--- config.mk ---
export PLATFORM = ihp-sg13g2
export DESIGN_NAME = io_responder
export DESIGN_NICKNAME = d
export VERILOG_FILES = /design/src/rtl/io_pkg.sv /design/src/rtl/io_fifo.sv /design/src/rtl/io_responder.sv
export SDC_FILE = /design/constraint.sdc
export NUM_CORES = 1
export LEC_CHECK = 0
export BUFFER_PORTS_ARGS = -buffer_cell sg13g2_buf_4
export CAP_MARGIN = 20
export CORE_ASPECT_RATIO = 0.6
export CORE_MARGIN = 30
export CORE_UTILIZATION = 32
export DETAILED_ROUTE_END_ITERATION = 8
export PLACE_DENSITY = 0.54
export SLEW_MARGIN = 5
export SYNTH_ARGS = -nofsm -noshare
export SYNTH_HDL_FRONTEND = slang
export SYNTH_HIERARCHICAL = 1
export SYNTH_SLANG_ARGS = --single-unit
--- constraint.sdc ---
create_clock -name clk -period 3.9 [get_ports clk]
set_input_delay 0.195 -clock clk [delete_from_list [all_inputs] [get_ports clk]]
set_output_delay 0.195 -clock clk [all_outputs]
set_load 0.02 [all_outputs]
--- src/rtl/io_pkg.sv ---
// Shared definitions for the CPU-bus I/O responder: register map,
// STATUS bit positions and the address decoder.
package io_pkg;

  localparam logic [15:0] ADDR_DATA   = 16'h0000;
  localparam logic [15:0] ADDR_STATUS = 16'h0001;

  localparam int ST_TX_FULL    = 0;
  localparam int ST_TX_EMPTY   = 1;
  localparam int ST_RX_AVAIL   = 2;
  localparam int ST_TX_OVERRUN = 3;

  typedef enum logic [1:0] {
    SEL_NONE,
    SEL_DATA,
    SEL_STATUS
  } sel_e;

  function automatic sel_e decode(input logic [15:0] addr);
    if (addr == ADDR_DATA)        return SEL_DATA;
    else if (addr == ADDR_STATUS) return SEL_STATUS;
    else                          return SEL_NONE;
  endfunction

endpackage

--- src/rtl/io_fifo.sv ---
// Synchronous FIFO with first-word-fall-through output. Works for any
// DEPTH >= 1 (DEPTH = 1 behaves as a single holding register).
// A push into a full FIFO is accepted only when a pop happens on the same edge.
module io_fifo #(
  parameter int WIDTH = 8,
  parameter int DEPTH = 4
) (
  input  logic             clk,
  input  logic             reset_bar,
  input  logic             push,
  input  logic             pop,
  input  logic [WIDTH-1:0] din,
  output logic [WIDTH-1:0] dout,
  output logic             full,
  output logic             empty
);

  localparam int AW = (DEPTH > 1) ? $clog2(DEPTH) : 1;
  localparam int CW = $clog2(DEPTH + 1);

  logic [WIDTH-1:0] mem [DEPTH];
  logic [AW-1:0]    rd_ptr, wr_ptr;
  logic [CW-1:0]    count;
  logic             do_push, do_pop;

  function automatic logic [AW-1:0] next_ptr(input logic [AW-1:0] p);
    return (p == AW'(DEPTH - 1)) ? '0 : p + 1'b1;
  endfunction

  assign full    = (count == CW'(DEPTH));
  assign empty   = (count == '0);
  assign do_pop  = pop && !empty;
  assign do_push = push && (!full || do_pop);
  // Empty reads as zero so the head never shows stale storage.
  assign dout    = empty ? '0 : mem[rd_ptr];

  // Pointer and occupancy bookkeeping.
  always_ff @(posedge clk or negedge reset_bar) begin
    // NOTE: sequential state uses non-blocking (<=) so every flop samples pre-edge values.
    if (!reset_bar) begin
      rd_ptr <= '0;
      wr_ptr <= '0;
      count  <= '0;
    end else begin
      if (do_push) wr_ptr <= next_ptr(wr_ptr);
      if (do_pop)  rd_ptr <= next_ptr(rd_ptr);
      case ({do_push, do_pop})
        2'b10:   count <= count + 1'b1;
        2'b01:   count <= count - 1'b1;
        default: count <= count;
      endcase
    end
  end

  // Storage array write port.
  always_ff @(posedge clk) begin
    // NOTE: storage is deliberately not reset; empty-gating of dout hides its contents.
    if (do_push) mem[wr_ptr] <= din;
  end

endmodule

--- src/rtl/io_responder.sv ---
// CPU-bus I/O responder: address register, DATA/STATUS registers, TX byte
// FIFO toward the peripheral and RX byte buffer from it.
// Define IO_RESPONDER_RX_FIFO_EN to build RX as an RX_DEPTH-entry FIFO;
// otherwise RX is a single holding register.
module io_responder
  import io_pkg::*;
#(
  parameter int TX_DEPTH = 4,
  parameter int RX_DEPTH = 4
) (
  input  logic        clk,
  input  logic        reset_bar,
  input  logic [15:0] bus_in,
  output logic [15:0] bus_out,
  output logic        bus_oe,
  input  logic        MI,
  input  logic        DI,
  input  logic        DO,
  output logic [7:0]  tx_data,
  output logic        tx_valid,
  input  logic        tx_ready,
  input  logic [7:0]  rx_data,
  input  logic        rx_valid,
  output logic        rx_ready
);

`ifdef IO_RESPONDER_RX_FIFO_EN
  localparam bit RX_FIFO_EN = 1'b1;
`else
  localparam bit RX_FIFO_EN = 1'b0;
`endif
  localparam int RX_FIFO_DEPTH = RX_FIFO_EN ? RX_DEPTH : 1;

  logic [15:0] addr;
  logic        tx_overrun;
  logic        ready_en;
  sel_e        sel;
  logic        rd, tx_push, tx_pop, rx_push, rx_pop, st_wr;
  logic        tx_full, tx_empty, rx_full, rx_empty;
  logic [7:0]  rx_head;
  logic [15:0] rd_word;

  // DI/DO act on the address held before this edge, even when MI loads a new one.
  assign sel      = decode(addr);
  assign rd       = reset_bar && DO && !DI;
  assign tx_push  = DI && (sel == SEL_DATA);
  assign st_wr    = DI && (sel == SEL_STATUS);
  assign tx_pop   = tx_valid && tx_ready;
  assign rx_pop   = rd && (sel == SEL_DATA) && !rx_empty;
  assign rx_push  = rx_valid && rx_ready;

  assign tx_valid = !tx_empty;
  // Ready is held low until the first edge after reset releases.
  assign rx_ready = ready_en && !rx_full;
  assign bus_oe   = rd;
  assign bus_out  = rd ? rd_word : 16'h0000;

  // Address register, overrun flag and post-reset ready enable.
  always_ff @(posedge clk or negedge reset_bar) begin
    if (!reset_bar) begin
      addr       <= 16'h0000;
      tx_overrun <= 1'b0;
      ready_en   <= 1'b0;
    end else begin
      ready_en <= 1'b1;
      if (MI) addr <= bus_in;
      if (tx_push && tx_full && !tx_pop)   tx_overrun <= 1'b1;
      else if (st_wr && bus_in[ST_TX_OVERRUN]) tx_overrun <= 1'b0;
    end
  end

  // Read-data mux for the currently addressed register.
  always_comb begin
    // NOTE: default first so every path assigns rd_word and no latch is inferred.
    rd_word = 16'h0000;
    case (sel)
      SEL_DATA:   rd_word = {8'h00, rx_head};
      SEL_STATUS: begin
        rd_word[ST_TX_FULL]    = tx_full;
        rd_word[ST_TX_EMPTY]   = tx_empty;
        rd_word[ST_RX_AVAIL]   = !rx_empty;
        rd_word[ST_TX_OVERRUN] = tx_overrun;
      end
      default:    rd_word = 16'h0000;
    endcase
  end

  io_fifo #(.WIDTH(8), .DEPTH(TX_DEPTH)) u_tx_fifo (
    .clk       (clk),
    .reset_bar (reset_bar),
    .push      (tx_push),
    .pop       (tx_pop),
    .din       (bus_in[7:0]),
    .dout      (tx_data),
    .full      (tx_full),
    .empty     (tx_empty)
  );

  io_fifo #(.WIDTH(8), .DEPTH(RX_FIFO_DEPTH)) u_rx_fifo (
    .clk       (clk),
    .reset_bar (reset_bar),
    .push      (rx_push),
    .pop       (rx_pop),
    .din       (rx_data),
    .dout      (rx_head),
    .full      (rx_full),
    .empty     (rx_empty)
  );

endmodule

==> results.sh, run 1 <==
export IMPL_status="complete, but fails checks"
export IMPL_violations="fanout limit"
export IMPL_io_buffers=49
export IMPL_postSynthAreaPerCell_um2=23.09
export IMPL_dieArea_um2=38180
export IMPL_antenna_left=0
export IMPL_cts_resized=0
export IMPL_final_cells=368
export IMPL_drive_gt1_share_pct=22.01
export IMPL_synth_seq_cells=66
export IMPL_p_per_area_nw_per_um2=286.3
export IMPL_grt_start_max_net_pins=17
export IMPL_antennaDiodeCount=0
export IMPL_drt_initial_drc_count=72
export IMPL_grt_ovfl_total=0
export IMPL_yosysUniqueCellTypes=37
export IMPL_hold_path_class="in2async"
export IMPL_design_area_um2=7488
export IMPL_period_share_pct=44.42
export IMPL_drv_fanout=1
export IMPL_dpl_hpwl_um=8257
export IMPL_cp_arrival_ns=1.90
export IMPL_clockBufferDepth=2
export IMPL_hold_ws_ns=0.09617
export IMPL_hold_viol_final=0
export IMPL_layout_common_cells="dfrbpq_1 (66), mux2_1 (54), buf_4 (49)"
export IMPL_finClkSkew_ns=0.004828
export IMPL_crit_required_ns=4.07
export IMPL_root_buffer="buf_8"
export IMPL_die_height_um=163.8
export IMPL_htree_levels=4
export IMPL_grt_pass1_wl_um=16440
export IMPL_synth_top_cell_area_share_pct=56.23
export IMPL_pwr_share_comb_pct=10.9
export IMPL_start_util_pct=32.60
export IMPL_synth_xor_xnor_area_share_pct=1.262
export IMPL_drv_cap=0
export IMPL_row_count=27
export IMPL_switching_share_pct=17.14
export IMPL_power_internal_uw=1776
export IMPL_die_w_um=233.1
export IMPL_syn_inst=249
export IMPL_slew_headroom_pct=81.39
export IMPL_viasPerCell=5.367
export IMPL_final_common_cell="dfrbpq_1"
export IMPL_slew_violations=0
export IMPL_syn_to_final_growth_pct=30.23
export IMPL_worstSetupPathType="reg2reg"
export IMPL_num_vias=1975
export IMPL_antenna_found_initial=0
export IMPL_synth_area_leaders="dfrbpq_1 (56%), mux2_1 (17%), mux4_1 (5.3%)"
export IMPL_synth_flop_cell="dfrbpq_1"
export IMPL_fin_crit_ns=1.732
export IMPL_place_area_um2=6662
export IMPL_postCtsSetupBuffers=0
export IMPL_synth_simple_area_share_pct=11.71
export IMPL_cp_start_kind="flip-flop"
export IMPL_p_clk_share_pct=40.7
export IMPL_groute_usage_overall_pct=4.008
export IMPL_core_area_um2=17640
export IMPL_finalSetupViolCount=0
export IMPL_cts_buffers=17
export IMPL_synth_top_area_cell="dfrbpq_1"
export IMPL_ir_drop_mv=10.30
export IMPL_fmax_ghz=0.5772
export IMPL_yosysWarnings=5
export IMPL_synth_compound_area_share_pct=2.552
export IMPL_syn_area_um2=5750
export IMPL_io_pins=58
export IMPL_tns_ns=0
export IMPL_cts_sinks=66
export IMPL_place_inst=337
export IMPL_path_max_fanout=8
export IMPL_synth_mux_area_share_pct=22.69
export IMPL_grt_pass1_vias=2341
export IMPL_p_sw_uw=367.5
export IMPL_n_tap_cell=0
export IMPL_synth_comb_area_leader="multiplexers"
export IMPL_worst_slew_pin_slew_ns=0.4667
export IMPL_gp_congestion=0.4843
export IMPL_synth_sequential_area_ratio_pct=56.23
export IMPL_wl_per_cell_um=28.97
export IMPL_cts_tree="built"
export IMPL_seqPwrFrac_pct=48.4
export IMPL_first_pass_iters=4
export IMPL_clk_pin_slew_ns=0.03
export IMPL_rsz0062_at_grt="no"
export IMPL_worstSetupEndpointType="flip-flop"
export IMPL_final_nets=387
export IMPL_drc_errors=0
export IMPL_wl_um=10660
export IMPL_p_leak_uw=0.6902
export IMPL_insertion_delay_ns=0.29
export IMPL_hold_buffers=0
==> worst max-delay path: stages (launching register included) <==
cell      delay [ns]
dfrbpq_1        0.18
nor4_2          0.15
nand2_1         0.15
nor3_1          0.22
and2_1          0.19
nand2_1         0.08
a21oi_2         0.10
and2_1          0.31
mux2_1          0.23
==> state kept, by name (all words and copies together), names as in the netlist <==
name              count
u_tx_fifo/mem        32
addr                 16
u_rx_fifo/mem         8
u_tx_fifo/count       3
u_tx_fifo/rd_ptr      2
u_tx_fifo/wr_ptr      2
ready_en              1
tx_overrun            1
u_rx_fifo/full        1
==> kinds of logic (layout without fill, tap and decap cells) <==
family                 Yosys count  in the layout
AO/OA/AOI/OAI                   14             14
multiplexers                    63             63
AND/OR/NAND/NOR                 65             65
buffers and inverters           32            106
other                            4             49
flip-flops                      66             66
XOR/XNOR                         5              5
==> metal layers <==
metal | wire (um) | up-vias | GRT usage [%]
Metal4 | 50 | 0 | 0
Metal1 | - | 1090 | -
Metal5 | 0 | - | 0
Metal3 | 5071 | 7 | 7.023
Metal2 | 5540 | 878 | 9.255
==> area by class of cell <==
type / instances / area (um2)
clock buffer: 17 / 749.3
sequential: 66 / 3233
inverter: 14 / 78.02
timing repair buffer: 61 / 798.3
fill: 1031 / 10150
tie: 49 / 355.6
multi-input combinational: 147 / 2197
clock inverter: 14 / 76.20
==> synth_stat cells, drive strengths merged, types with 2 or more instances <==
library cell	n
a21oi	3
a22oi	6
and2	16
and4	2
buf	18
dfrbpq	66
inv	14
mux2	55
mux4	8
nand2	9
nand2b	3
nand3	2
nor2	6
nor2b	14
nor3	5
nor4	5
o21ai	4
tiehi	3
xnor2	2
xor2	3
==> power by group through the flow <==
| stage | Combinational, uW | Clock (uW) | Sequential, uW |
|---|---|---|---|
| after floorplan | 197 | 0 | 1020 |
| after global placement | 232 | 0 | 1050 |
| after detailed placement | 231 | 0 | 1050 |
| after CTS | 234 | 889 | 1040 |
| after global routing | 251 | 919 | 1040 |
| final | 233 | 873 | 1040 |
==> per-stage QoR <==
step | setup WS [ns] | power (uW) | util (%)
after detailed placement | 2.191 | 1277 | 37.78
after global placement | 2.225 | 1277 | 37.78
after global routing | 2.026 | 2214 | 42.46
after floorplan | 2.592 | 1220 | -
final | 2.168 | 2144 | 42.46
after CTS | 2.163 | 2161 | 42.46
==> worst paths after layout <==
kind / startpoint / slack (ns) / depth (start not counted) / endpoint
min in group clk: bus_in[0] / 0.10 / 3 / addr[0]$_DFFE_PN0P_
setup / recovery: addr[14]$_DFFE_PN0P_ / 2.17 / 8 / u_tx_fifo/mem[3][0]$_DFFE_PP_
setup reg to reg: addr[14]$_DFFE_PN0P_ / 2.17 / 8 / u_tx_fifo/mem[3][0]$_DFFE_PP_
hold reg to reg: addr[0]$_DFFE_PN0P_ / 0.31 / 1 / tx_overrun$_DFFE_PN0P_
max in group asynchronous: reset_bar / 3.07 / 4 / addr[12]$_DFFE_PN0P_
hold / removal: reset_bar / 0.1 / 1 / u_tx_fifo/count[2]$_DFFE_PN0P_
Note: power is estimated with default switching activity, not from simulation.
==> run 2, diff against run 1 <==
--- a/config.mk
+++ b/config.mk
@@ -5,13 +5,14 @@
 export SDC_FILE = /design/constraint.sdc
 export NUM_CORES = 1
 export LEC_CHECK = 0
+export ABC_AREA = 1
 export BUFFER_PORTS_ARGS = -buffer_cell sg13g2_buf_4
 export CAP_MARGIN = 20
 export CORE_ASPECT_RATIO = 0.6
 export CORE_MARGIN = 30
 export CORE_UTILIZATION = 32
 export DETAILED_ROUTE_END_ITERATION = 8
-export PLACE_DENSITY = 0.54
+export PLACE_DENSITY = 0.56
 export SLEW_MARGIN = 5
 export SYNTH_ARGS = -nofsm -noshare
 export SYNTH_HDL_FRONTEND = slang
==> constraint.sdc (replaced) <==
create_clock -name clk -period 1.55 [get_ports clk]
set_input_delay 0.0775 -clock clk [delete_from_list [all_inputs] [get_ports clk]]
set_output_delay 0.0775 -clock clk [all_outputs]
set_load 0.02 [all_outputs]
==> results.sh, run 2 <==
export IMPL_status="complete, but fails checks"
export IMPL_violations="fanout limit"
export IMPL_regMostFlops="u_tx_fifo/mem"
export IMPL_p_leak_uw=0.7041
export IMPL_synth_area_leaders="dfrbpq_1 (54%), nand2_1 (8.5%), o21ai_1 (6.8%)"
export IMPL_ys_top_cells_by_count="nand2_1 (70), dfrbpq_1 (66), o21ai_1 (45)"
export IMPL_fmax_ghz=0.7266
export IMPL_yosysMostFrequentCell="nand2_1"
export IMPL_metal3_wirelength_um=5384
export IMPL_drv_fanout=1
export IMPL_core_area_um2=18700
export IMPL_cp_arrival_ns=1.30
export IMPL_syn_to_final_growth_pct=38.51
export IMPL_yosysUniqueCellTypes=28
export IMPL_row_count=28
export IMPL_final_common_cell="nand2_1"
export IMPL_num_vias=2693
export IMPL_drc_errors=0
export IMPL_finClkSkew_ns=0.005050
export IMPL_synth_seq_cells=66
export IMPL_worstSetupEndpointType="output pin"
export IMPL_rsz0062_at_grt="no"
export IMPL_synth_flop_cell="dfrbpq_1"
export IMPL_die_w_um=236.9
export IMPL_ir_drop_mv=13.26
export IMPL_wl_per_cell_um=22.57
export IMPL_fin_crit_ns=1.376
export IMPL_drt_metal2_wl_um=6570
export IMPL_io_buffers=49
export IMPL_die_height_um=166.1
export IMPL_antenna_found_initial=0
export IMPL_postSynthAreaPerCell_um2=15.98
export IMPL_antennaDiodeCount=0
export IMPL_cts_sinks=66
export IMPL_yosysWarnings=5
export IMPL_grt_pass1_vias=2936
export IMPL_largest_reg_flops=32
export IMPL_syn_area_um2=6007
export IMPL_metal4_length_um=123
export IMPL_io_pins=58
export IMPL_first_pass_iters=4
export IMPL_htree_levels=4
export IMPL_insertion_delay_ns=0.29
export IMPL_syn_inst=376
export IMPL_wl_um=12080
export IMPL_use_metal4_pct=0
export IMPL_gp_congestion=0.4909
export IMPL_final_core_util_pct=44.51
export IMPL_synth_sequential_area_ratio_pct=53.82
export IMPL_grt_start_max_net_pins=17
export IMPL_n_tap_cell=0
export IMPL_crit_required_ns=1.47
export IMPL_use_metal2_pct=10.11
export IMPL_grt_ovfl_total=0
export IMPL_antenna_left=0
export IMPL_grt_pass1_wl_um=18810
export IMPL_hold_path_class="in2reg"
export IMPL_p_per_area_nw_per_um2=718.4
export IMPL_final_nets=554
export IMPL_period_share_pct=88.79
export IMPL_worstSetupPathType="reg2out"
export IMPL_start_util_pct=32.13
export IMPL_drt_initial_drc_count=154
export IMPL_dpl_hpwl_um=9504
export IMPL_tns_ns=0
export IMPL_layout_common_cells="nand2_1 (70), dfrbpq_1 (66), inv_1 (55)"
export IMPL_root_buffer="buf_8"
export IMPL_cp_start_kind="flip-flop"
export IMPL_drv_cap=0
export IMPL_synth_top_area_cell="dfrbpq_1"
export IMPL_slew_headroom_pct=91.27
export IMPL_cts_tree="built"
export IMPL_hold_viol_final=0
export IMPL_drive_gt1_share_pct=18.32
export IMPL_finalSetupViolCount=0
export IMPL_grt_busiest_layer="Metal2"
export IMPL_clockBufferDepth=2
export IMPL_synth_top_cell_area_share_pct=53.82
export IMPL_dieArea_um2=39350
export IMPL_cts_resized=0
export IMPL_groute_usage_overall_pct=4.292
export IMPL_slew_violations=0
export IMPL_path_max_fanout=8
export IMPL_worst_slew_pin_slew_ns=0.2189
export IMPL_top_regs="u_tx_fifo/mem: 32 flops, addr: 16 flops, u_rx_fifo/mem: 8 flops"
export IMPL_cts_buffers=17
export IMPL_clk_pin_slew_ns=0.03
export IMPL_viasPerCell=5.034
export IMPL_grt_util_metal3_pct=7.306
run 2: changes by cell type in the layout (fill, tap and decap cells not counted), moves of 13 or more:
cell | before | now
nand3_1 | 2 | 29
inv_1 | 27 | 55
mux2_1 | 54 | 13
and2_1 | 16 | 1
nand2b_1 | 2 | 17
o21ai_1 | 4 | 45
buf_1 | 12 | 25
nand2_1 | 6 | 70
a21oi_1 | 2 | 16
dlygate4sd3_1 | 0 | 28
run 2: per-stage QoR:
stage	instance area, um2	hold WS (ns)	setup WS [ns]	std cells	total power (uW)
final	8321	0.02420	0.1738	535	5978
after global routing	8321	0.01001	0.02242	535	6229
after global placement	7016	0.2570	0.1517	474	3747
after detailed placement	7016	0.2594	0.1587	474	3750
after CTS	8299	0.01327	0.1483	533	6042
after floorplan	6334	0.1745	0.2712	421	3345
run 2: timing repair:
item / 4_1_cts / 5_1_grt
endpoints found under the hold margin: 25 / 0
hold buffers: 28 / 0
setup endpoints to repair: 0 / 1
setup buffers: 0 / 2
run 2: cell families after synthesis:
family / share of synthesized area, %
and+or+nand+nor: 23.20
DFF: 53.82
buffers and inverters: 7.822
AOI/OAI and AO/OA: 9.212
muxes: 4.259
xor gates and xnor gates: 1.208
other: 0.4832
run 2: worst max-delay path: stages (launching register included):
cell      delay, ns
dfrbpq_1       0.23
inv_1          0.17
buf_1          0.18
a21oi_1        0.10
o21ai_1        0.06
a21oi_1        0.12
buf_4          0.14
run 2: routing by layer:
layer / share of wire [%] / up-vias
Metal5: 0 / -
Metal4: 1.0 / 0
Metal3: 45 / 18
Metal2: 54 / 1170
Metal1: - / 1505
run 2: where the power goes:
part	switching [uW]	internal (uW)
sequential	98.4	2570
combinational	580	504
clock	654	1570
run 2: area by class of cell:
cell class / count / area (um2)
Clock inverter: 14 / 76.20
Timing Repair Buffer: 106 / 1397
Fill cell: 1141 / 10370
Inverter: 42 / 234.1
Sequential cell: 66 / 3233
Multi-Input combinational cell: 241 / 2275
Clock buffer: 17 / 749.3
Tie cell: 49 / 355.6
run 2: path summary, 6_finish.rpt:
path	start	endpoint	slack, ns	depth (start not counted)
max in group asynchronous	reset_bar	addr[5]$_DFFE_PN0P_	1.05	3
max	u_tx_fifo/rd_ptr[0]$_DFFE_PN0P_	tx_data[5]	0.17	6
max reg2reg	addr[14]$_DFFE_PN0P_	u_tx_fifo/mem[3][3]$_DFFE_PP_	0.19	10
min	MI	addr[5]$_DFFE_PN0P_	0.02	2
min reg2reg	u_tx_fifo/rd_ptr[1]$_DFFE_PN0P_	u_tx_fifo/rd_ptr[1]$_DFFE_PN0P_	0.28	1
min in group asynchronous	reset_bar	addr[7]$_DFFE_PN0P_	0.22	2
